$ cat config.mk
export PLATFORM = asap7
export DESIGN_NAME = riscv_muldiv_unit_flat
export DESIGN_NICKNAME = d
export VERILOG_FILES = /design/src/rtl/riscv_muldiv_pkg.sv /design/src/rtl/riscv_muldiv_unit_if.sv /design/src/rtl/muldiv_negate.sv /design/src/rtl/riscv_muldiv_unit.sv /design/src/flat_wrapper.sv
export SDC_FILE = /design/constraint.sdc
export NUM_CORES = 1
export LEC_CHECK = 0
export BUFFER_PORTS_ARGS = -buffer_cell BUFx2_ASAP7_75t_R
export CORE_UTILIZATION = 64
export CORNER = BC
export CTS_CLUSTER_DIAMETER = 10
export DETAILED_ROUTE_END_ITERATION = 16
export PLACE_DENSITY = 0.85
export SLEW_MARGIN = 20
export SYNTH_ARGS = -nofsm -noshare
export SYNTH_HDL_FRONTEND = slang
export SYNTH_HIERARCHICAL = 1
export SYNTH_MINIMUM_KEEP_SIZE = 0
export SYNTH_SLANG_ARGS = --single-unit
$ cat constraint.sdc
# times in ps, capacitances in fF
create_clock -name clock -period 560 [get_ports clock]
set_input_delay 0 -clock clock [delete_from_list [all_inputs] [get_ports clock]]
set_output_delay 0 -clock clock [all_outputs]
set_load 2 [all_outputs]
$ cat src/rtl/riscv_muldiv_pkg.sv
// Shared op codes, FSM encoding and decode helpers for the RV32M/RV64M multiply/divide unit.
package riscv_muldiv_pkg;

    localparam int unsigned OP_W = 3;

    localparam logic [OP_W-1:0] OP_MUL    = 3'b000;
    localparam logic [OP_W-1:0] OP_MULH   = 3'b001;
    localparam logic [OP_W-1:0] OP_MULHSU = 3'b010;
    localparam logic [OP_W-1:0] OP_MULHU  = 3'b011;
    localparam logic [OP_W-1:0] OP_DIV    = 3'b100;
    localparam logic [OP_W-1:0] OP_DIVU   = 3'b101;
    localparam logic [OP_W-1:0] OP_REM    = 3'b110;
    localparam logic [OP_W-1:0] OP_REMU   = 3'b111;

    typedef enum logic [1:0] {
        S_IDLE = 2'd0,
        S_CALC = 2'd1,
        S_FIX  = 2'd2,
        S_DONE = 2'd3
    } state_e;

    function automatic logic is_div(input logic [OP_W-1:0] op);
        return op[2];
    endfunction

    function automatic logic is_rem(input logic [OP_W-1:0] op);
        return op[2] & op[1];
    endfunction

    function automatic logic is_signed_a(input logic [OP_W-1:0] op);
        return (op == OP_MULH) || (op == OP_MULHSU) || (op == OP_DIV) || (op == OP_REM);
    endfunction

    function automatic logic is_signed_b(input logic [OP_W-1:0] op);
        return (op == OP_MULH) || (op == OP_DIV) || (op == OP_REM);
    endfunction

endpackage

$ cat src/rtl/riscv_muldiv_unit_if.sv
// Core-to-muldiv request/response bundle; the core is master, the unit is slave.
interface riscv_muldiv_unit_if #(
    parameter int unsigned XLEN = 32
);
    logic            start;
    logic [2:0]      op;
    logic [XLEN-1:0] a;
    logic [XLEN-1:0] b;
    logic            busy;
    logic            done;
    logic [XLEN-1:0] result;

    modport master (output start, op, a, b, input busy, done, result);
    modport slave  (input start, op, a, b, output busy, done, result);
endinterface

$ cat src/rtl/muldiv_negate.sv
// Conditional two's-complement negate, used for operand magnitudes and result fixup.
module muldiv_negate #(
    parameter int unsigned WIDTH = 32
) (
    input  logic [WIDTH-1:0] in,
    input  logic             neg,
    output logic [WIDTH-1:0] out
);
    assign out = neg ? (~in + WIDTH'(1)) : in;
endmodule

$ cat src/rtl/riscv_muldiv_unit.sv
// Iterative RV32M/RV64M multiply/divide unit: shift-add multiply, restoring divide, one bit per cycle.
// Optional MULDIV_FAST_MUL_EN: multiplies complete in one cycle through a combinational multiplier.
module riscv_muldiv_unit
    import riscv_muldiv_pkg::*;
#(
    parameter int unsigned XLEN = 32
) (
    input logic                clock,
    input logic                reset_,
    riscv_muldiv_unit_if.slave bus
);
    localparam int unsigned CNT_W = $clog2(XLEN);
    localparam int unsigned DW    = 2 * XLEN;
    localparam logic [XLEN-1:0] MOST_NEG = {1'b1, {(XLEN-1){1'b0}}};

    state_e          state_q, state_d;
    logic [CNT_W-1:0] cnt_q, cnt_d;
    logic [DW-1:0]   acc_q, acc_d;
    logic [XLEN-1:0] opnd_q, opnd_d;
    logic [OP_W-1:0] op_q, op_d;
    logic            neg_a_q, neg_a_d;
    logic            neg_b_q, neg_b_d;
    logic [XLEN-1:0] result_q, result_d;
    logic            busy_q, busy_d;
    logic            done_q, done_d;

    logic            sign_a, sign_b;
    logic [XLEN-1:0] abs_a, abs_b;
    logic            div_zero, div_ovf;

    assign sign_a   = is_signed_a(bus.op) & bus.a[XLEN-1];
    assign sign_b   = is_signed_b(bus.op) & bus.b[XLEN-1];
    assign div_zero = is_div(bus.op) && (bus.b == '0);
    assign div_ovf  = is_div(bus.op) && is_signed_a(bus.op) && (bus.a == MOST_NEG) && (bus.b == '1);

    muldiv_negate #(.WIDTH(XLEN)) u_neg_a (.in(bus.a), .neg(sign_a), .out(abs_a));
    muldiv_negate #(.WIDTH(XLEN)) u_neg_b (.in(bus.b), .neg(sign_b), .out(abs_b));

    // One multiplier step: add multiplicand into the high half when the low bit is set, then shift right.
    logic [XLEN:0]   mul_sum;
    logic [DW-1:0]   mul_next;
    assign mul_sum  = {1'b0, acc_q[DW-1:XLEN]} + (acc_q[0] ? {1'b0, opnd_q} : {(XLEN+1){1'b0}});
    assign mul_next = {mul_sum, acc_q[XLEN-1:1]};

    // One restoring-divide step: high half is the partial remainder, low half shifts dividend out / quotient in.
    logic [XLEN:0]   div_shift, div_diff;
    logic            div_bit;
    logic [DW-1:0]   div_next;
    assign div_shift = acc_q[DW-1:XLEN-1];
    assign div_diff  = div_shift - {1'b0, opnd_q};
    assign div_bit   = ~div_diff[XLEN];
    assign div_next  = {(div_bit ? div_diff[XLEN-1:0] : div_shift[XLEN-1:0]), acc_q[XLEN-2:0], div_bit};

    // Sign fixup acts on the full product so the high half sees the borrow from the low half.
    logic [DW-1:0]   fix_in, fix_out;
    logic            fix_neg;
    logic [XLEN-1:0] fix_sel;
    assign fix_in  = !is_div(op_q) ? acc_q
                   : {XLEN'(0), (is_rem(op_q) ? acc_q[DW-1:XLEN] : acc_q[XLEN-1:0])};
    assign fix_neg = is_rem(op_q) ? neg_a_q : (neg_a_q ^ neg_b_q);

    muldiv_negate #(.WIDTH(DW)) u_neg_fix (.in(fix_in), .neg(fix_neg), .out(fix_out));

    assign fix_sel = ((op_q == OP_MUL) || is_div(op_q)) ? fix_out[XLEN-1:0] : fix_out[DW-1:XLEN];

`ifdef MULDIV_FAST_MUL_EN
    logic [DW-1:0] fast_a, fast_b, fast_prod;
    assign fast_a    = {{XLEN{sign_a}}, bus.a};
    assign fast_b    = {{XLEN{is_signed_b(bus.op) & bus.b[XLEN-1]}}, bus.b};
    assign fast_prod = fast_a * fast_b;
`endif

    always_comb begin
        state_d  = state_q;
        cnt_d    = cnt_q;
        acc_d    = acc_q;
        opnd_d   = opnd_q;
        op_d     = op_q;
        neg_a_d  = neg_a_q;
        neg_b_d  = neg_b_q;
        result_d = result_q;

        case (state_q)
            S_IDLE, S_DONE: begin
                if (bus.start) begin
                    op_d    = bus.op;
                    neg_a_d = sign_a;
                    neg_b_d = sign_b;
                    cnt_d   = CNT_W'(XLEN - 1);
                    opnd_d  = is_div(bus.op) ? abs_b : abs_a;
                    acc_d   = {XLEN'(0), (is_div(bus.op) ? abs_a : abs_b)};
                    if (div_zero) begin
                        result_d = is_rem(bus.op) ? bus.a : '1;
                        state_d  = S_DONE;
                    end else if (div_ovf) begin
                        result_d = is_rem(bus.op) ? '0 : bus.a;
                        state_d  = S_DONE;
`ifdef MULDIV_FAST_MUL_EN
                    end else if (!is_div(bus.op)) begin
                        result_d = (bus.op == OP_MUL) ? fast_prod[XLEN-1:0] : fast_prod[DW-1:XLEN];
                        state_d  = S_DONE;
`endif
                    end else begin
                        state_d = S_CALC;
                    end
                end else begin
                    state_d = S_IDLE;
                end
            end
            S_CALC: begin
                acc_d = is_div(op_q) ? div_next : mul_next;
                if (cnt_q == '0) begin
                    state_d = S_FIX;
                end else begin
                    cnt_d = cnt_q - CNT_W'(1);
                end
            end
            S_FIX: begin
                result_d = fix_sel;
                state_d  = S_DONE;
            end
            default: state_d = S_IDLE;
        endcase

        busy_d = (state_d == S_CALC) || (state_d == S_FIX);
        done_d = (state_d == S_DONE);
    end

    always_ff @(posedge clock or negedge reset_) begin
        if (!reset_) begin
            state_q  <= S_IDLE;
            cnt_q    <= '0;
            acc_q    <= '0;
            opnd_q   <= '0;
            op_q     <= '0;
            neg_a_q  <= 1'b0;
            neg_b_q  <= 1'b0;
            result_q <= '0;
            busy_q   <= 1'b0;
            done_q   <= 1'b0;
        end else begin
            state_q  <= state_d;
            cnt_q    <= cnt_d;
            acc_q    <= acc_d;
            opnd_q   <= opnd_d;
            op_q     <= op_d;
            neg_a_q  <= neg_a_d;
            neg_b_q  <= neg_b_d;
            result_q <= result_d;
            busy_q   <= busy_d;
            done_q   <= done_d;
        end
    end

    assign bus.busy   = busy_q;
    assign bus.done   = done_q;
    assign bus.result = result_q;

endmodule
$ cat src/flat_wrapper.sv
// flat-port wrapper written by rule: the top's interface ports become plain ports
module riscv_muldiv_unit_flat import riscv_muldiv_pkg::*;
#(
    parameter int unsigned XLEN = 32
)
  (clock, reset_, bus_start, bus_op, bus_a, bus_b, bus_busy, bus_done, bus_result);
  riscv_muldiv_unit_if #(.XLEN(XLEN)) bus_i ();
  input logic clock;
  input logic reset_;
  input wire logic [$bits(bus_i.start)-1:0] bus_start;
  input wire logic [$bits(bus_i.op)-1:0] bus_op;
  input wire logic [$bits(bus_i.a)-1:0] bus_a;
  input wire logic [$bits(bus_i.b)-1:0] bus_b;
  output wire logic [$bits(bus_i.busy)-1:0] bus_busy;
  output wire logic [$bits(bus_i.done)-1:0] bus_done;
  output wire logic [$bits(bus_i.result)-1:0] bus_result;
  assign bus_i.start = bus_start;
  assign bus_i.op = bus_op;
  assign bus_i.a = bus_a;
  assign bus_i.b = bus_b;
  assign bus_busy = bus_i.busy;
  assign bus_done = bus_i.done;
  assign bus_result = bus_i.result;
  riscv_muldiv_unit #(.XLEN(XLEN)) u_core (.clock(clock), .reset_(reset_), .bus(bus_i));
endmodule
$ cat asap7_excerpts/config.mk
# From asap7/config.mk (excerpt)
# A value set with ?= is a default, which the design's own settings replace.
export DONT_USE_CELLS          = *x1p*_ASAP7* *xp*_ASAP7*
export DONT_USE_CELLS          += SDF* ICG*
export IO_PLACER_H             ?= M4
export IO_PLACER_V             ?= M5
export MIN_ROUTING_LAYER       ?= M2
export MIN_CLK_ROUTING_LAYER   ?= M4
export MAX_ROUTING_LAYER       ?= M7
$ cat asap7_excerpts/tech.lef
# From asap7/lef/asap7_tech_1x_201209.lef (excerpt)
LAYER M1
  TYPE ROUTING ;
  DIRECTION VERTICAL ;
  PITCH 0.036 ;
  WIDTH 0.018 ;
END M1
LAYER M2
  TYPE ROUTING ;
  DIRECTION HORIZONTAL ;
  WIDTH 0.018 ;
  PITCH 0.045 0.036 ;
END M2
LAYER M3
  TYPE ROUTING ;
  DIRECTION VERTICAL ;
  PITCH 0.036 ;
  WIDTH 0.018 ;
END M3
LAYER M4
  TYPE ROUTING ;
  DIRECTION HORIZONTAL ;
  PITCH 0.048 ;
  WIDTH 0.024 ;
END M4
LAYER M5
  TYPE ROUTING ;
  DIRECTION VERTICAL ;
  PITCH 0.048 ;
  WIDTH 0.024 ;
END M5
LAYER M6
  TYPE ROUTING ;
  DIRECTION HORIZONTAL ;
  PITCH 0.064 ;
  WIDTH 0.032 ;
END M6
LAYER M7
  TYPE ROUTING ;
  DIRECTION VERTICAL ;
  PITCH 0.064 ;
  WIDTH 0.032 ;
  TYPE ROUTING ;
  DIRECTION VERTICAL ;
END M7
# From asap7/lef/asap7sc7p5t_28_R_1x_220121a.lef (excerpt)
SITE asap7sc7p5t
  CLASS CORE ;
  SIZE 0.054 BY 0.270 ;
END asap7sc7p5t
$ cat asap7_excerpts/setRC.tcl
# From asap7/setRC.tcl (excerpt)
# Resistance in kohm and capacitance in fF, per um of wire. Final timing uses extracted values instead.
set_layer_rc -layer M2 -resistance 4.62311E-02 -capacitance 1.84542E-01
set_layer_rc -layer M3 -resistance 3.63251E-02 -capacitance 1.53955E-01
set_layer_rc -layer M4 -resistance 2.03083E-02 -capacitance 1.89434E-01
set_layer_rc -layer M5 -resistance 1.93005E-02 -capacitance 1.71593E-01
set_layer_rc -layer M6 -resistance 1.18619E-02 -capacitance 1.76146E-01
set_layer_rc -layer M7 -resistance 1.25311E-02 -capacitance 1.47030E-01
set_wire_rc -signal -resistance 3.23151E-02 -capacitance 1.73323E-01
set_wire_rc -clock -resistance 5.13971E-02 -capacitance 1.44549E-01
$ cat asap7_excerpts/cells.lib
/* An excerpt, not the whole library; the values are those that the flow read. It holds, for a
   selection of cell families, the type with the most instances after synthesis (run 1). Some cells
   of the worst setup path after layout (run 1) are included. Delay tables are given for some arcs
   of that path. Further tables are examples, with their first few index points only. Units and
   nominal conditions, the same in each file, are given once. Other cells, attributes and tables are
   omitted. */
/* asap7/lib/NLDM/asap7sc7p5t_AO_RVT_FF_nldm_211120.lib.gz */
library (asap7sc7p5t_AO_RVT_FF_nldm_211120) {
  delay_model : table_lookup;
  capacitive_load_unit (1,ff);
  leakage_power_unit : "1pW";
  time_unit : "1ps";
  voltage_unit : "1V";
  nom_temperature : 0;
  nom_voltage : 0.77;
  operating_conditions (PVT_0P77V_0C) {
    process : 1;
    temperature : 0;
    voltage : 0.77;
  }
  lu_table_template (delay_template_7x7_x1) {
    variable_1 : input_net_transition;
    variable_2 : total_output_net_capacitance;
  }
  power_lut_template (power_template_7x7_x1) {
    variable_1 : input_transition_time;
    variable_2 : total_output_net_capacitance;
  }
  cell (AO21x1_ASAP7_75t_R) {
    area : 0.08748;
    leakage_power () {
      value : 82.0151;
    }
    pin (Y) {
      direction : output;
      function : "(A1 * A2) + (B)";
      timing () {
        related_pin : "A2";
        timing_sense : positive_unate;
        timing_type : combinational;
        cell_rise (delay_template_7x7_x1) {
          index_1 ("5, 10, 20, 40, 80, 160, 320");
          index_2 ("0.72, 1.44, 2.88, 5.76, 11.52, 23.04, 46.08");
          values ( \
            "12.3905, 14.6609, 18.7278, 26.4243, 41.5564, 71.7318, 132", \
            "13.773, 16.0403, 20.1113, 27.8128, 42.9539, 73.1253, 133.401", \
            "15.9433, 18.2661, 22.3658, 30.0145, 45.1426, 75.31, 135.583", \
            "18.6427, 20.9522, 25.113, 32.9493, 48.1292, 78.3025, 138.572", \
            "22.2918, 24.644, 28.7704, 36.5386, 51.8416, 82.3442, 142.557", \
            "26.7957, 29.3292, 33.5759, 41.3537, 56.4963, 86.8103, 147.537", \
            "31.6977, 34.6586, 39.2014, 47.1008, 62.3716, 92.7601, 153.257" \
          );
        }
      }
      internal_power () {
        related_pin : "B";
        when : "(!A1 * !A2)";
        rise_power (power_template_7x7_x1) {
          index_1 ("5, 10, 20");
          index_2 ("0.72, 1.44, 2.88");
          values ( \
            "0.124563, 0.130423, 0.135505", \
            "0.118582, 0.123404, 0.128664", \
            "0.11508, 0.119451, 0.125006" \
          );
        }
      }
    }
    pin (A1) {
      direction : input;
      capacitance : 0.620008;
      rise_capacitance : 0.620008;
      fall_capacitance : 0.611597;
    }
    pin (A2) {
      direction : input;
      capacitance : 0.634173;
      rise_capacitance : 0.634173;
      fall_capacitance : 0.634001;
    }
    pin (B) {
      direction : input;
      capacitance : 0.634463;
      rise_capacitance : 0.626818;
      fall_capacitance : 0.634463;
    }
  }
}
/* asap7/lib/NLDM/asap7sc7p5t_INVBUF_RVT_FF_nldm_220122.lib.gz */
library (asap7sc7p5t_INVBUF_RVT_FF_nldm_211120) {
  cell (BUFx2_ASAP7_75t_R) {
    area : 0.0729;
    leakage_power () {
      value : 86.9786;
    }
    pin (Y) {
      direction : output;
      function : "A";
    }
    pin (A) {
      direction : input;
      capacitance : 0.577042;
      rise_capacitance : 0.577042;
      fall_capacitance : 0.576706;
    }
  }
}
/* asap7/lib/NLDM/asap7sc7p5t_OA_RVT_FF_nldm_211120.lib.gz */
library (asap7sc7p5t_OA_RVT_FF_nldm_211120) {
  power_lut_template (power_template_7x7_x1) {
    variable_1 : input_transition_time;
    variable_2 : total_output_net_capacitance;
  }
  cell (OA21x2_ASAP7_75t_R) {
    area : 0.10206;
    leakage_power () {
      value : 118.393;
    }
    pin (Y) {
      direction : output;
      function : "(A1 * B) + (A2 * B)";
      internal_power () {
        related_pin : "B";
        when : "(!A1 * A2)";
        rise_power (power_template_7x7_x1) {
          index_1 ("5, 10");
          index_2 ("1.44, 2.88");
          values ( \
            "0.2211, 0.231332", \
            "0.215092, 0.224645" \
          );
        }
      }
    }
    pin (A1) {
      direction : input;
      capacitance : 0.618357;
      rise_capacitance : 0.61012;
      fall_capacitance : 0.618357;
    }
    pin (A2) {
      direction : input;
      capacitance : 0.64849;
      rise_capacitance : 0.64849;
      fall_capacitance : 0.648421;
    }
    pin (B) {
      direction : input;
      capacitance : 0.636321;
      rise_capacitance : 0.636321;
      fall_capacitance : 0.629252;
    }
  }
}
/* asap7/lib/NLDM/asap7sc7p5t_SIMPLE_RVT_FF_nldm_211120.lib.gz */
library (asap7sc7p5t_SIMPLE_RVT_FF_nldm_250407) {
  lu_table_template (delay_template_7x7) {
    variable_1 : input_net_transition;
    variable_2 : total_output_net_capacitance;
  }
  cell (AND2x2_ASAP7_75t_R) {
    area : 0.08748;
    cell_leakage_power : 91.3895;
    leakage_power () {
      value : 91.3895;
    }
    pin (Y) {
      direction : output;
      function : "(A * B)";
    }
    pin (A) {
      direction : input;
      capacitance : 0.565527;
      rise_capacitance : 0.565527;
      fall_capacitance : 0.554236;
    }
    pin (B) {
      direction : input;
      capacitance : 0.577011;
      rise_capacitance : 0.576139;
      fall_capacitance : 0.577011;
    }
  }
  cell (NAND2x1_ASAP7_75t_R) {
    area : 0.08748;
    cell_leakage_power : 73.0228;
    leakage_power () {
      value : 73.0228;
    }
    pin (Y) {
      direction : output;
      function : "(!A) + (!B)";
    }
    pin (A) {
      direction : input;
      capacitance : 1.07898;
      rise_capacitance : 1.07898;
      fall_capacitance : 1.04531;
    }
    pin (B) {
      direction : input;
      capacitance : 1.08055;
      rise_capacitance : 1.07894;
      fall_capacitance : 1.08055;
    }
  }
  cell (OR4x1_ASAP7_75t_R) {
    area : 0.10206;
    pin (Y) {
      direction : output;
      function : "(A) + (B) + (C) + (D)";
      timing () {
        related_pin : "C";
        timing_sense : positive_unate;
        timing_type : combinational;
        cell_fall (delay_template_7x7) {
          index_1 ("5, 10, 20, 40, 80, 160, 320");
          index_2 ("0.72, 1.44, 2.88, 5.76, 11.52, 23.04, 46.08");
          values ( \
            "25.011, 27.8934, 32.5978, 40.5182, 54.6336, 81.568, 134.871", \
            "25.9044, 28.7735, 33.4832, 41.4054, 55.5268, 82.4623, 135.765", \
            "27.6714, 30.5369, 35.2469, 43.1719, 57.2928, 84.2386, 137.544", \
            "30.6466, 33.6204, 38.3894, 46.3987, 60.5524, 87.5018, 140.802", \
            "35.292, 38.3431, 43.2666, 51.441, 65.8672, 92.9728, 146.29", \
            "43.4682, 46.7068, 51.8352, 60.2463, 74.8031, 102.075, 155.58", \
            "58.0273, 61.5575, 67.1063, 75.9418, 90.8791, 118.162, 171.656" \
          );
        }
      }
    }
    pin (A) {
      direction : input;
      capacitance : 0.65693;
      rise_capacitance : 0.65693;
      fall_capacitance : 0.65538;
    }
    pin (B) {
      direction : input;
      capacitance : 0.613645;
      rise_capacitance : 0.602144;
      fall_capacitance : 0.613645;
    }
    pin (C) {
      direction : input;
      capacitance : 0.612334;
      rise_capacitance : 0.599666;
      fall_capacitance : 0.612334;
    }
    pin (D) {
      direction : input;
      capacitance : 0.630443;
      rise_capacitance : 0.61667;
      fall_capacitance : 0.630443;
    }
  }
}
After elaboration in Yosys (flattened, before gate mapping)
Cells that the tools add are included.
{"block": "op_classes", "add_sub_neg": 6, "eq_ne": 15, "muxes": 28, "bitwise_logic": 9, "n_reduce_logical": 22}
{"cell": "two-way mux 32 bit", "n": 13}
{"cell": "two-way mux 64 bit", "n": 4}
{"cell": "one-hot mux 64 bit (2 select lines)", "n": 1}
{"cell": "adder 32 x 1 -> 32 bit (second input constant)", "n": 2}
{"cell": "adder 64 x 1 -> 64 bit (second input constant)", "n": 1}
{"cell": "equality test 32 bit (second input constant)", "n": 2}
{"cell": "inverter 32 bit", "n": 2}
{"cell": "inverter 64 bit", "n": 1}
{"cell": "one-hot mux 32 bit (2 select lines)", "n": 1}
{"cell": "adder 32 x 33 -> 33 bit", "n": 1}
{"cell": "subtractor 33 x 32 -> 33 bit", "n": 1}
{"cell": "zero test 32 bit", "n": 1}
{"cell": "two-way mux 5 bit", "n": 2}
{"cell": "one-hot mux 5 bit (2 select lines)", "n": 1}
{"cell": "equality test 2 bit (second input constant)", "n": 4}
{"cell": "two-way mux 2 bit", "n": 4}
{"cell": "logical OR 1 bit", "n": 7}
{"cell": "equality test 3 bit (second input constant)", "n": 2}
{"cell": "one-hot mux 2 bit (3 select lines)", "n": 1}
{"cell": "AND reduction 3 bit", "n": 2}
{"cell": "zero test 5 bit", "n": 1}
{"cell": "subtractor 5 x 1 -> 5 bit (second input constant)", "n": 1}
{"cell": "AND 1 bit", "n": 4}
{"cell": "equality test 2 x 1 -> 1 bit (second input constant)", "n": 2}
{"cell": "other kinds (13)", "n": 19}
{"block": "word_totals", "register_bits": 142, "in_bits": 70, "output_inout_bits": 34, "elab_cells": 90}

Longest topological paths before layout
Gate-level depths: netlist (run 1).
{"block": "logic_depth", "ltp_word": 13, "mapped_depth": 17}

Modules after synthesis
The synthesis (run 1) kept the hierarchy.
{"module": "riscv_muldiv_unit", "n_inst": 1, "cells_each": 1972, "area_per_inst_um2": 234.271, "seq_area_each_um2": 53.829}
{"module": "muldiv_negate (u_core.u_neg_fix)", "n_inst": 1, "cells_each": 242, "area_per_inst_um2": 28.169, "seq_area_each_um2": 0.000}
{"module": "muldiv_negate (u_core.u_neg_a ...)", "n_inst": 2, "cells_each": 108, "area_per_inst_um2": 13.312, "seq_area_each_um2": 0.000}

Least setup slack after synthesis (run 1)
OpenSTA, ideal clock, no wires.
{"block": "synth_timing", "path_kind": "register -> register", "start": "register u_core.acc_q[0]", "end": "register u_core.acc_q[57]", "setup_time_ps": 14.8, "arrival_ps": 405.6, "t_required_ps": 545.2, "setup_slack_ps": 139.7, "path_stages_with_launch": 18, "n_path_buf": 5, "path_cell_list": "DFFASRHQNx1 -> BUFx6f -> BUFx2 -> BUFx2 -> BUFx2 -> BUFx2 -> OR2x2 -> FAx1 -> INVx1 -> OA21x2 -> OA21x2 -> AO21x1 -> AND4x1 -> OA31x2 -> OAI21x1 -> AO221x1 -> XOR2x2 -> AO222x2"}
{"block": "synth_via", "elab_chain_len": 4}
{"element": "start, declared", "line_no": "riscv_muldiv_unit.sv:18", "source": "logic [DW-1:0] acc_q, acc_d;"}
{"element": "start signal, assigned", "line_no": "riscv_muldiv_unit.sv:133", "source": "acc_q <= '0;"}
{"element": "start signal, assigned", "line_no": "riscv_muldiv_unit.sv:144", "source": "acc_q <= acc_d;"}
{"element": "two-way mux 32 bit", "line_no": "riscv_muldiv_unit.sv:42", "source": "assign mul_sum = {1'b0, acc_q[DW-1:XLEN]} + (acc_q[0] ? {1'b0, opnd_q} : {(XLEN+1){1'b0}});"}
{"element": "adder 32 x 33 -> 33 bit", "line_no": "riscv_muldiv_unit.sv:42"}
{"element": "two-way mux 64 bit", "line_no": "riscv_muldiv_unit.sv:111", "source": "acc_d = is_div(op_q) ? div_next : mul_next;"}
{"element": "one-hot mux 64 bit (2 select lines)", "line_no": "riscv_muldiv_unit.sv:83", "source": "case (state_q)"}
Every way passes these cells.
A chain may end at the register's enable or synchronous reset.

Final worst setup path (run 1)
{"block": "layout_timing", "start": "register u_core.op_q[1]", "end": "register u_core.result_q[3], in the netlist u_core/bus.result[3]"}
{"block": "layout_via", "elab_chain_len": 8, "elab_cells_between_ends": 11, "cone_classes": "add/sub: 1; mux: 6; bitwise: 2; reduce/logical: 2"}
{"element": "start, declared", "line_no": "riscv_muldiv_unit.sv:20", "source": "logic [OP_W-1:0] op_q, op_d;"}
{"element": "start signal, assigned", "line_no": "riscv_muldiv_unit.sv:146", "source": "op_q <= op_d;"}
{"element": "AND 1 bit", "line_no": "riscv_muldiv_pkg.sv:27", "source": "return op[2] & op[1];"}
{"element": "two-way mux 32 bit", "line_no": "riscv_muldiv_unit.sv:59", "source": ": {XLEN'(0), (is_rem(op_q) ? acc_q[DW-1:XLEN] : acc_q[XLEN-1:0])};"}
{"element": "two-way mux 64 bit", "line_no": "riscv_muldiv_unit.sv:58", "source": "assign fix_in = !is_div(op_q) ? acc_q"}
{"element": "named net u_core.fix_in[20]", "line_no": "riscv_muldiv_unit.sv:55", "source": "logic [DW-1:0] fix_in, fix_out;"}
{"element": "inverter 64 bit", "line_no": "muldiv_negate.sv:9", "source": "assign out = neg ? (~in + WIDTH'(1)) : in;"}
{"element": "adder 64 x 1 -> 64 bit", "line_no": "muldiv_negate.sv:9"}
{"element": "two-way mux 64 bit", "line_no": "muldiv_negate.sv:9"}
{"element": "named net u_core.fix_out[35]", "line_no": "riscv_muldiv_unit.sv:55"}
{"element": "two-way mux 32 bit", "line_no": "riscv_muldiv_unit.sv:64", "source": "assign fix_sel = ((op_q == OP_MUL) || is_div(op_q)) ? fix_out[XLEN-1:0] : fix_out[DW-1:XLEN];"}
{"element": "one-hot mux 32 bit (2 select lines)", "line_no": "riscv_muldiv_unit.sv:83"}
{"element": "end signal, assigned", "line_no": "riscv_muldiv_unit.sv:149", "source": "result_q <= result_d;"}
{"element": "end, declared", "line_no": "riscv_muldiv_unit.sv:23", "source": "logic [XLEN-1:0] result_q, result_d;"}
The timed path passes the listed nets, and every way through them passes these cells.

The excerpt's cells in the synthesized netlist (run 1)
{"cell": "AO21x1", "n": 287, "area_um2": 25.107}
{"cell": "AND2x2", "n": 242, "area_um2": 21.170}
{"cell": "OA21x2", "n": 240, "area_um2": 24.494}
{"cell": "NAND2x1", "n": 180, "area_um2": 15.746}
{"cell": "BUFx2", "n": 148, "area_um2": 10.789}
{"cell": "OR4x1", "n": 95, "area_um2": 9.696}
{"cell": "other types (48)", "n": 1238, "area_um2": 182.060}
{"cell": "all cells", "n": 2430, "area_um2": 289.063}

Slew, load and delay along the final worst setup path (run 1)
Extracted parasitics: loads include the wires, and delays are computed at the effective capacitance, not at the whole load.
{"block": "layout_path_start", "path_kind": "register -> register", "launch_clock_arrival_ps": 64.7}
{"cell": "DFFASRHQNx1", "pins": "CLK to QN", "edge_in_out": "rise to fall", "wire_delay_in_ps": 0.0, "input_transition_ps": 12.9, "output_load_fF": 5.39, "arc_delay_ps": 57.4, "t_out_ps": 122.1}
{"cell": "NOR2x2", "pins": "B to Y", "edge_in_out": "fall to rise", "wire_delay_in_ps": 0.3, "input_transition_ps": 40.3, "output_load_fF": 39.07, "arc_delay_ps": 52.6, "t_out_ps": 175.0}
{"cell": "BUFx3", "pins": "A to Y", "edge_in_out": "rise to rise", "wire_delay_in_ps": 16.3, "input_transition_ps": 140.7, "output_load_fF": 13.85, "arc_delay_ps": 39.9, "t_out_ps": 231.2}
{"cell": "NAND2x1", "pins": "B to Y", "edge_in_out": "rise to fall", "wire_delay_in_ps": 2.8, "input_transition_ps": 35.3, "output_load_fF": 0.94, "arc_delay_ps": 9.6, "t_out_ps": 243.6}
{"cell": "OA21x2", "pins": "B to Y", "edge_in_out": "fall to fall", "wire_delay_in_ps": 0.1, "input_transition_ps": 14.6, "output_load_fF": 3.53, "arc_delay_ps": 18.4, "t_out_ps": 262.1}
{"cell": "OR4x1", "pins": "C to Y", "edge_in_out": "fall to fall", "wire_delay_in_ps": 0.3, "input_transition_ps": 14.2, "output_load_fF": 0.70, "arc_delay_ps": 26.5, "t_out_ps": 288.9}
{"cell": "OR4x1", "pins": "D to Y", "edge_in_out": "fall to fall", "wire_delay_in_ps": 0.1, "input_transition_ps": 9.6, "output_load_fF": 3.66, "arc_delay_ps": 35.5, "t_out_ps": 324.5}
{"cell": "OR3x1", "pins": "A to Y", "edge_in_out": "fall to fall", "wire_delay_in_ps": 0.9, "input_transition_ps": 25.9, "output_load_fF": 10.54, "arc_delay_ps": 48.2, "t_out_ps": 373.6}
{"cell": "OA21x2", "pins": "A2 to Y", "edge_in_out": "fall to fall", "wire_delay_in_ps": 1.4, "input_transition_ps": 59.6, "output_load_fF": 1.42, "arc_delay_ps": 29.2, "t_out_ps": 404.2}
{"cell": "XOR2x2", "pins": "B to Y", "edge_in_out": "fall to rise", "wire_delay_in_ps": 0.2, "input_transition_ps": 11.3, "output_load_fF": 0.77, "arc_delay_ps": 24.5, "t_out_ps": 429.0}
{"cell": "AND2x2", "pins": "A to Y", "edge_in_out": "rise to rise", "wire_delay_in_ps": 0.1, "input_transition_ps": 7.2, "output_load_fF": 0.75, "arc_delay_ps": 13.9, "t_out_ps": 443.0}
{"cell": "AO21x1", "pins": "B to Y", "edge_in_out": "rise to rise", "wire_delay_in_ps": 0.1, "input_transition_ps": 6.6, "output_load_fF": 0.83, "arc_delay_ps": 11.1, "t_out_ps": 454.2}
{"cell": "AO21x1", "pins": "A2 to Y", "edge_in_out": "rise to rise", "wire_delay_in_ps": 0.1, "input_transition_ps": 11.4, "output_load_fF": 0.69, "arc_delay_ps": 14.0, "t_out_ps": 468.2}
{"cell": "AO21x1", "pins": "A2 to Y", "edge_in_out": "rise to rise", "wire_delay_in_ps": 0.0, "input_transition_ps": 9.2, "output_load_fF": 0.69, "arc_delay_ps": 13.4, "t_out_ps": 481.7}
{"block": "layout_path_end", "arrival_ps": 481.7, "t_required_ps": 610.0, "setup_slack_ps": 128.3}

==> results.sh, run 1 <==
export IMPL_outcome="finished clean"
export IMPL_min_to="u_core/acc_q[13]"
export IMPL_dieWidth_um=23.3
export IMPL_cts_buffers=17
export IMPL_vias=25100
export IMPL_path_max_fanout=39
export IMPL_final_cell_mix="AO21x1 (287), AND2x2 (242), OA21x2 (240)"
export IMPL_cts_sinks=142
export IMPL_die_h_um=23.3
export IMPL_nets=2715
export IMPL_n_fill_cell=2225
export IMPL_ios=104
export IMPL_r2r_start="u_core/op_q[1]"
export IMPL_gp_congestion=0.681
export IMPL_power_total_uw=7280
export IMPL_leakage_uw=0.205
export IMPL_cts_hold_buf=115
export IMPL_rr_worst_depth=13
export IMPL_fin_setup_tns_ps=0
export IMPL_yosysUniqueCellTypes=54
export IMPL_avgSynthCellArea_um2=0.119
export IMPL_diodes=0
export IMPL_max_cap_viol_count=0
export IMPL_core_area_um2=447
export IMPL_worstSetupPathType="flip-flop to flip-flop"
export IMPL_hold_worst_slack_ps=4.28
export IMPL_synth_top_area_frac=0.186
export IMPL_synthFlopType="DFFASRHQNx1"
export IMPL_cpMaxStageDelayCell="DFFASRHQNx1"
export IMPL_start_util=0.647
export IMPL_grt_pass1_vias=21300
export IMPL_rows=78
export IMPL_hold_start="bus_b[13]"
export IMPL_drtPass1Iterations=6
export IMPL_critPathArrivalTime_ps=482
export IMPL_syn_inst=2430
export IMPL_dp_hpwl_um=6060
export IMPL_routedWlPerCell_um=2.87
export IMPL_final_seq_area_um2=53.8
export IMPL_htree_num_levels=4
export IMPL_fin_skew_ps=3.87
export IMPL_ys_ff_latch=142
export IMPL_yosysSeqAreaShare=0.186
export IMPL_synth_area_leader_cell="DFFASRHQNx1"
export IMPL_clock_latency_ps=66
export IMPL_slew_headroom=0.245
export IMPL_port_buffers=103
export IMPL_synth_area_um2=289
export IMPL_drt_vias_per_instance=8.92
export IMPL_powerDensity_nw_per_um2=23600
export IMPL_hold_depth=5
export IMPL_clkTransAtPathRegs_ps=13
export IMPL_synth_top_cells_by_area="DFFASRHQNx1 (19%), AO21x1 (8.7%), OA21x2 (8.5%), XNOR2x2 (7.8%), AND2x2 (7.3%)"
export IMPL_dp_cells=2664
export IMPL_regToRegEndpoint="u_core/bus.result[3]"
export IMPL_stdcell_count=2810
export IMPL_layout_commonest_cell="AO21x1"
export IMPL_cts_setup_buffers=0
export IMPL_final_max_slew_viol_count=0
export IMPL_ir_worst_vdd_v=0.0106
export IMPL_critPathMaxStageDelay_ps=57
export IMPL_gr_total_overflow=0
export IMPL_setup_viol=0
export IMPL_root_buffer="BUFx4"
export IMPL_required_ps=610
export IMPL_rsz0062_at_grt="false"
export IMPL_synthToLayoutAreaGrowth_pct=6.49
export IMPL_first_iter_violations=742
export IMPL_max_freq_ghz=2.32
export IMPL_fin_crit_sh=0.771
export IMPL_drtAntennaViolNets=0
export IMPL_grt_first_pass_wirelength_um=11900
export IMPL_path_cells="NOR2x2 > BUFx3 > NAND2x1 > OA21x2 > OR4x1 > OR4x1 > OR3x1 > OA21x2 > XOR2x2 > AND2x2 > AO21x1 > AO21x1 > AO21x1"
export IMPL_hold_class="primary input to flip-flop"
export IMPL_startpoint_type="flip-flop"
export IMPL_async_flop_share=1.00
export IMPL_synth_warnings=36
export IMPL_drt_wl_total_um=8050
export IMPL_crit_top_cell="AO21x1"
export IMPL_drive_gt1_frac=0.476
export IMPL_final_hold_viol_count=0
export IMPL_cts_resized=0
export IMPL_reg2reg_slack_ps=128
export IMPL_cts_buffer_depth=2
export IMPL_end_kind="flip-flop"
export IMPL_tritoncts="built"
export IMPL_fin_crit_ps=432
export IMPL_multi_input_area_um2=214
export IMPL_tightest_slew_ps=242
export IMPL_globalRouteTotalUtil=0.176
export IMPL_drcViolationCount=0
export IMPL_dieArea_um2=541
export IMPL_final_core_util=0.689
export IMPL_grt_max_degree=89
-- per-stage QoR --
stage | instance area [um^2] | setup slack (ps)
6_report | 308 | 128
5_1_grt | 308 | 121
4_1_cts | 308 | 139
3_5_place_dp | 294 | 144
3_3_place_gp | 294 | 150
2_1_floorplan | 295 | 140
-- worst max-delay path by stage --
stage,endpoint,start,cells after the start,slack (ps)
finish,u_core/bus.result[3],u_core/op_q[1],13,128
detailed placement,u_core/bus.result[3],u_core/op_q[1],13,144
floorplan,u_core/acc_q[57],u_core/acc_q[0],17,140
CTS,u_core/bus.result[3],u_core/op_q[1],13,139
global placement,u_core/acc_q[36],u_core/acc_q[38],10,150
global route,u_core/bus.result[3],u_core/op_q[1],13,121
-- power by group --
| group | total [uW] | internal (uW) | switching (uW) |
|---|---|---|---|
| registers | 1150 | 718 | 434 |
| logic | 5730 | 3240 | 2490 |
| clock network | 392 | 223 | 169 |
| total | 7280 | 4180 | 3090 |
-- metal layers --
layer / wire length [um] / share of wire / global-route usage / up-vias
M7: 11 / 0.0014 / 0.00209 / -
M4: 1320 / 0.16 / 0.0445 / 256
M3: 3990 / 0.50 / 0.360 / 2629
M5: 281 / 0.035 / 0.0473 / 10
M2: 2440 / 0.30 / 0.405 / 13400
M6: 2 / 0.00025 / 0 / 4
M1: - / - / - / 8741
-- worst max-delay path: cells and delay by family, from the launching register on --
| family | cells | cell delay (ps) |
|---|---|---|
| AOI/OAI and AO/OA | 5 | 86 |
| and+or+nand+nor | 6 | 186 |
| DFF | 1 | 57 |
| buffers and inverters | 1 | 40 |
| xor gates and xnor gates | 1 | 25 |
-- final cells by class --
| class | count | share of cell area |
|---|---|---|
| flip-flops and latches | 142 | 0.175 |
| inverters | 145 | 0.0211 |
| tie cells | 142 | 0.0202 |
| clock inverters | 8 | 0.00218 |
| clock buffers | 22 | 0.0140 |
| repair buffers | 233 | 0.0571 |
| multi-input cells | 1962 | 0.696 |
| well taps | 156 | 0.0148 |
-- cells by family (layout without fill, tap and decap cells) --
family                     count (synthesis)  count (layout)  synth area share
DFF                                      142             142             0.186
other                                      1             142          0.000151
and+or+nand+nor                          903             903             0.290
buffers and inverters                    325             408            0.0729
xor gates and xnor gates                 271             271             0.152
AOI/OAI and AO/OA                        750             750             0.281
adders and majority gates                 38              38            0.0178
-- synthesized netlist by cell type, types with 64 or more instances --
master	number
AO21x1	287
AND2x2	242
OA21x2	240
NAND2x1	180
BUFx2	148
DFFASRHQNx1	142
XNOR2x2	140
INVx1	139
XOR2x2	96
OR4x1	95
NOR2x1	93
OR2x2	92
OA211x2	65
OR3x1	64
-- registers in the layout, summed over array words and instances (netlist names) --
name,cells
u_core/acc_q,64
u_core/bus.result,32
u_core/opnd_q,32
u_core/cnt_q,5
u_core/op_q,3
u_core/state_q,2
u_core/bus.busy,1
u_core/bus.done,1
u_core/neg_a_q,1
u_core/neg_b_q,1
No activity file was read; power rests on OpenSTA's default activity.
==> inputs of run 2 (changes only) <==
- ABC_AREA: default -> 1
- PLACE_DENSITY: 0.85 -> 0.84
- clock period: 560 -> 420 ps (I/O delays scaled with it)
==> run 2 against run 1 <==
Clock power increased by 81%; non-clock buffer count rose by 16; sequential cell count is the same; highest routed layer is now M6.
==> results.sh, run 2 <==
export IMPL_synth_top_area_frac=0.159
export IMPL_final_cell_mix="NOR2x1 (610), NAND2x1 (495), INVx1 (356)"
export IMPL_drtPass1Iterations=6
export IMPL_syn_inst=3111
export IMPL_fin_crit_sh=0.912
export IMPL_r2r_start="u_core/op_q[2]"
export IMPL_clock_latency_ps=66
export IMPL_drcViolationCount=0
export IMPL_port_buffers=103
export IMPL_dieArea_um2=625
export IMPL_vias=28500
export IMPL_reg2reg_slack_ps=37
export IMPL_gr_total_overflow=0
export IMPL_synthFlopType="DFFASRHQNx1"
export IMPL_synth_top_cells_by_area="DFFASRHQNx1 (16%), NOR2x1 (16%), NAND2x1 (13%), OAI21x1 (8.8%), AOI21x1 (7.9%)"
export IMPL_stdcell_count=3553
export IMPL_ir_worst_vdd_v=0.00953
export IMPL_drt_vias_per_instance=8.01
export IMPL_n_fill_cell=2544
export IMPL_fin_crit_ps=383
export IMPL_hold_class="primary input to asynchronous set/reset pin"
export IMPL_dieWidth_um=25.0
export IMPL_ys_ff_latch=142
export IMPL_rr_worst_depth=15
export IMPL_end_kind="flip-flop"
export IMPL_rsz0062_at_grt="false"
export IMPL_cts_buffer_depth=2
export IMPL_final_hold_viol_count=0
export IMPL_wl_m2_um=2760
export IMPL_path_max_fanout=45
export IMPL_gp_congestion=0.674
export IMPL_first_iter_violations=594
export IMPL_synth_area_um2=338
export IMPL_cts_buffers=17
export IMPL_max_cap_viol_count=0
export IMPL_die_h_um=25.0
export IMPL_tritoncts="built"
export IMPL_required_ps=463
export IMPL_layout_commonest_cell="NOR2x1"
export IMPL_leakage_uw=0.221
export IMPL_core_area_um2=521
export IMPL_yosysSeqAreaShare=0.159
export IMPL_wl_m4_um=1450
export IMPL_grt_pass1_vias=25200
export IMPL_ios=104
export IMPL_regToRegEndpoint="u_core/bus.result[29]"
export IMPL_grt_max_degree=130
export IMPL_regMostFlops="u_core/acc_q"
export IMPL_diodes=0
export IMPL_drtAntennaViolNets=0
export IMPL_drive_gt1_frac=0.247
export IMPL_slew_headroom=0.247
export IMPL_yosysUniqueCellTypes=41
export IMPL_dp_hpwl_um=7410
export IMPL_htree_num_levels=4
export IMPL_final_max_slew_viol_count=0
export IMPL_drt_wl_total_um=9240
export IMPL_setup_viol=0
export IMPL_grt_first_pass_wirelength_um=13900
export IMPL_clkTransAtPathRegs_ps=11
export IMPL_fin_setup_tns_ps=0
export IMPL_start_util=0.650
export IMPL_post_synth_top_count_cell="NOR2x1"
export IMPL_powerDensity_nw_per_um2=29600
export IMPL_globalRouteTotalUtil=0.179
export IMPL_nets=3444
export IMPL_critPathArrivalTime_ps=426
export IMPL_largest_reg_flops=64
export IMPL_rows=84
export IMPL_tightest_slew_ps=241
export IMPL_synth_common_cells="NOR2x1 (611), NAND2x1 (495), INVx1 (358), OAI21x1 (255), AOI21x1 (230)"
export IMPL_synth_area_leader_cell="DFFASRHQNx1"
export IMPL_cts_resized=0
export IMPL_m3_length_um=4730
export IMPL_synthToLayoutAreaGrowth_pct=7.42
export IMPL_worstSetupPathType="flip-flop to flip-flop"
export IMPL_cts_sinks=142
export IMPL_max_freq_ghz=2.61
export IMPL_root_buffer="BUFx8"
export IMPL_outcome="finished clean"
export IMPL_async_flop_share=1.00
export IMPL_avgSynthCellArea_um2=0.109
export IMPL_routedWlPerCell_um=2.60
export IMPL_startpoint_type="flip-flop"
export IMPL_dp_cells=3406
export IMPL_fin_skew_ps=10.2
export IMPL_synth_warnings=36
## run 2: cell types whose count changed in the layout (fill, tap and decap cells not counted), sizes merged, moves of 88 or more
cell	change
AND2	-176
AOI21	+215
INV	+231
NAND2	+340
NOR2	+536
OAI21	+233
OR2	-88
OR4	-89
XNOR2	-108
## run 2: cell type report
type | count | area, um^2 | share of cell area
tap | 168 | 4.90 | 0.0135
timing repair buffer | 249 | 19.2 | 0.0529
inverter | 375 | 16.7 | 0.0459
clock buffer | 22 | 6.30 | 0.0173
tie | 142 | 6.21 | 0.0171
multi-input combinational | 2445 | 255 | 0.702
clock inverter | 10 | 1.14 | 0.00313
sequential | 142 | 53.8 | 0.148
## run 2: stage by stage
stage,hold WS [ps],worst slack [ps],utilization,instance area (um^2),power [uW]
after floorplan,-16.9,71.7,-,345,9040
after global placement,4.23,64.9,0.668,348,9740
after detailed placement,4.40,58.9,0.668,348,9840
after CTS,0.362,56.1,0.698,364,10600
after global routing,1.98,29.3,0.698,364,11000
final,2.18,36.9,0.698,364,10700
## run 2: worst max-delay path by stage
stage,start,end,slack [ps],cells past startpoint
after floorplan,u_core/op_q[2],u_core/bus.result[15],72,16
after global placement,u_core/opnd_q[1],u_core/acc_q[36],65,14
after detailed placement,u_core/opnd_q[1],u_core/acc_q[36],59,14
after CTS,u_core/opnd_q[1],u_core/acc_q[61],56,14
after global routing,u_core/opnd_q[1],u_core/acc_q[36],29,14
final,u_core/op_q[2],u_core/bus.result[29],37,15
## run 2: critical path, stage by stage (launching register included)
cell and delay [ps]:
DFFASRHQNx1 55, NOR2x2 24, BUFx6f 25, NOR2x1 17, AO21x1 25, NOR2x1 18
NAND2x1 22, NOR2x1 18, NAND2x1 17, OAI21x1 15, NAND2x1 17, XOR2x2 26
OA21x2 16, OAI21x1 9, OA21x2 17, AOI21x1 9
## run 2: power breakdown
part	internal, uW	switching (uW)	leakage, uW
Clock	444	267	0.00699
Sequential	896	444	0.0172
Combinational	3650	5050	0.197
## run 2: kinds of logic (layout without fill, tap and decap cells)
| logic type | Yosys count | after routing | share of synthesized area |
|---|---|---|---|
| other | 1 | 142 | 0.000129 |
| adders and majority gates | 2 | 2 | 0.00121 |
| and+or+nand+nor | 1322 | 1322 | 0.360 |
| DFF | 142 | 142 | 0.159 |
| buffers and inverters | 523 | 656 | 0.0867 |
| AOI/OAI and AO/OA | 901 | 901 | 0.288 |
| xor gates and xnor gates | 220 | 220 | 0.104 |
## run 2: layer usage
layer | up-vias | part of all wire | track usage
M1 | 10300 | - | -
M2 | 15200 | 0.30 | 0.384
M3 | 2717 | 0.51 | 0.381
M4 | 266 | 0.16 | 0.0614
M5 | 8 | 0.032 | 0.0433
M6 | 0 | 0.00087 | 0
M7 | - | 0 | 0
## run 2: what timing repair did
item | CTS | global route
setup buffers | 0 | 0
endpoints found under the hold margin | 104 | 0
hold buffers | 115 | 0
==> inputs of run 3 (changes only) <==
- CORE_UTILIZATION: 64 -> 60
- PLACE_DENSITY: 0.84 -> 0.8
==> run 3 against run 2 <==
Power about the same; die area up 6.1%; final area up 0.19%; register-to-register slack better by 8 ps; sequential cell count unchanged; via count down 1.4%; hold slack better by 1.9 ps; sequential share of layout area about the same.
==> results.sh, run 3 (synthesis gave the netlist of run 2 again) <==
export IMPL_outcome="finished clean"
export IMPL_final_max_slew_viol_count=0
export IMPL_p_sw_frac=0.539
export IMPL_htree_num_levels=4
export IMPL_core_area_um2=557
export IMPL_rsz0062_at_grt="false"
export IMPL_die_h_um=25.7
export IMPL_cts_buffers=17
export IMPL_gp_congestion=0.672
export IMPL_reg2reg_slack_ps=45
export IMPL_final_cell_mix="NOR2x1 (610), NAND2x1 (495), INVx1 (356)"
export IMPL_path_max_fanout=27
export IMPL_dieWidth_um=25.7
export IMPL_synthToLayoutAreaGrowth_pct=7.62
export IMPL_critPathMaxStageDelay_ps=64
export IMPL_regToRegEndpoint="u_core/acc_q[61]"
export IMPL_final_seq_area_um2=53.8
export IMPL_final_hold_viol_count=0
export IMPL_rows=87
export IMPL_drive_gt1_frac=0.248
export IMPL_max_cap_viol_count=0
export IMPL_end_kind="flip-flop"
export IMPL_vias=28100
export IMPL_clock_latency_ps=63
export IMPL_root_buffer="BUFx8"
export IMPL_grt_max_degree=134
export IMPL_p_seq_frac=0.125
export IMPL_layout_commonest_cell="NOR2x1"
export IMPL_grt_first_pass_wirelength_um=13900
export IMPL_hold_start="bus_a[1]"
export IMPL_cpMaxStageDelayCell="DFFASRHQNx1"
export IMPL_dieArea_um2=663
export IMPL_r2r_start="u_core/opnd_q[1]"
export IMPL_place_area_um2=348
export IMPL_dp_hpwl_um=7530
export IMPL_min_to="u_core/bus.result[1]"
export IMPL_crit_top_cell="OAI21x1"
export IMPL_routedWlPerCell_um=2.61
export IMPL_fin_skew_ps=5.78
export IMPL_start_util=0.608
export IMPL_largest_reg_flops=64
export IMPL_cts_sinks=142
export IMPL_startpoint_type="flip-flop"
export IMPL_fin_setup_tns_ps=0
export IMPL_multi_input_area_um2=255
export IMPL_drt_vias_per_instance=7.88
export IMPL_drcViolationCount=0
export IMPL_nets=3448
export IMPL_clkTransAtPathRegs_ps=10
export IMPL_diodes=0
export IMPL_stdcell_area_um2=364
export IMPL_powerDensity_nw_per_um2=29500
export IMPL_ir_worst_vdd_v=0.0115
export IMPL_switchingPower_uw=5790
export IMPL_hold_depth=6
export IMPL_path_cells="INVx1 > FAx1 > INVx1 > NOR2x1 > OAI21x1 > OAI21x1 > NAND2x1 > AOI21x1 > OAI21x1 > NAND2x2 > NAND2x1 > AOI21x1 > OAI21x1 > NAND2x1"
export IMPL_port_buffers=103
export IMPL_ios=104
export IMPL_tightest_slew_ps=235
export IMPL_hold_class="primary input to flip-flop"
export IMPL_worstSetupPathType="flip-flop to flip-flop"
export IMPL_drt_wl_total_um=9310
export IMPL_slew_headroom=0.266
export IMPL_n_fill_cell=2827
export IMPL_dp_cells=3414
export IMPL_combPwrFrac=0.810
export IMPL_rr_worst_depth=14
export IMPL_tritoncts="built"
export IMPL_first_iter_violations=511
export IMPL_p_int_uw=4950
export IMPL_regMostFlops="u_core/acc_q"
export IMPL_globalRouteTotalUtil=0.168
export IMPL_max_freq_ghz=2.67
export IMPL_stdcell_count=3562
export IMPL_leakage_uw=0.221
export IMPL_cts_buffer_depth=2
export IMPL_setup_viol=0
export IMPL_critPathArrivalTime_ps=420
export IMPL_cts_setup_buffers=0
export IMPL_required_ps=465
export IMPL_fin_crit_sh=0.893
export IMPL_drtAntennaViolNets=0
export IMPL_drtPass1Iterations=4
export IMPL_grt_pass1_vias=25100
export IMPL_fin_crit_ps=375
export IMPL_clkPwrFrac=0.065
export IMPL_gr_total_overflow=0
## run 3: cell types whose count changed in the layout (fill, tap and decap cells not counted), sizes merged
cell and change:
INV +1, BUF +1, CKINVDC +1
## run 3: worst max-delay path by stage
stage                             to  cells past startpoint  slack, ps              from
2_1_floorplan  u_core/bus.result[15]                     16         72    u_core/op_q[2]
3_3_place_gp   u_core/bus.result[26]                     15         65    u_core/op_q[2]
3_5_place_dp   u_core/bus.result[26]                     15         62    u_core/op_q[2]
4_1_cts             u_core/acc_q[49]                     12         58  u_core/opnd_q[1]
5_1_grt             u_core/acc_q[61]                     14         36  u_core/opnd_q[1]
6_report            u_core/acc_q[61]                     14         45  u_core/opnd_q[1]
## run 3: metrics by stage
step,utilization,setup slack [ps],hold slack [ps],total power (uW)
6_report,0.654,44.9,4.05,10700
5_1_grt,0.654,36.5,0.128,11000
4_1_cts,0.653,58.0,0.0754,10600
3_5_place_dp,0.625,62.3,8.71,9860
3_3_place_gp,0.625,65.0,8.22,9770
2_1_floorplan,-,71.7,-16.9,9040
## run 3: worst max-delay path, delay by kind of cell (launching register included)
kind	cells	cell delay, ps
and+or+nand+nor	5	100
AOI/OAI and AO/OA	6	76
DFF	1	64
buffers and inverters	2	58
adders and majority gates	1	42
## run 3: power by group through the flow
stage	Sequential, uW	Combinational, uW	Clock, uW
final	1340	8700	694
after global routing	1350	8950	713
after CTS	1330	8580	692
after detailed placement	1340	8520	0
after global placement	1330	8430	0
after floorplan	1100	7930	0
## run 3: what timing repair did
action                                 4_1_cts  5_1_grt
hold buffers                               115        1
gates resized for setup                      0        0
setup endpoints to repair                    0        0
endpoints found under the hold margin      102        1
## run 3: area by class of cell
class                   instances  area share
well taps                     174      0.0139
clock inverters                12     0.00456
inverters                     375      0.0458
tie cells                     142      0.0171
flip-flops and latches        142       0.148
repair buffers                253      0.0543
multi-input cells            2445       0.701
clock buffers                  19      0.0157
## run 3: per-layer routing
layer,GRT usage,wire [um],share of wire,vias up
M4,0.0446,1270,0.14,270
M5,0.0491,375,0.040,4
M6,0,5,0.00054,2
M2,0.363,2940,0.32,15100
M7,0,0,0,-
M3,0.355,4720,0.51,2358
M1,-,-,-,10300
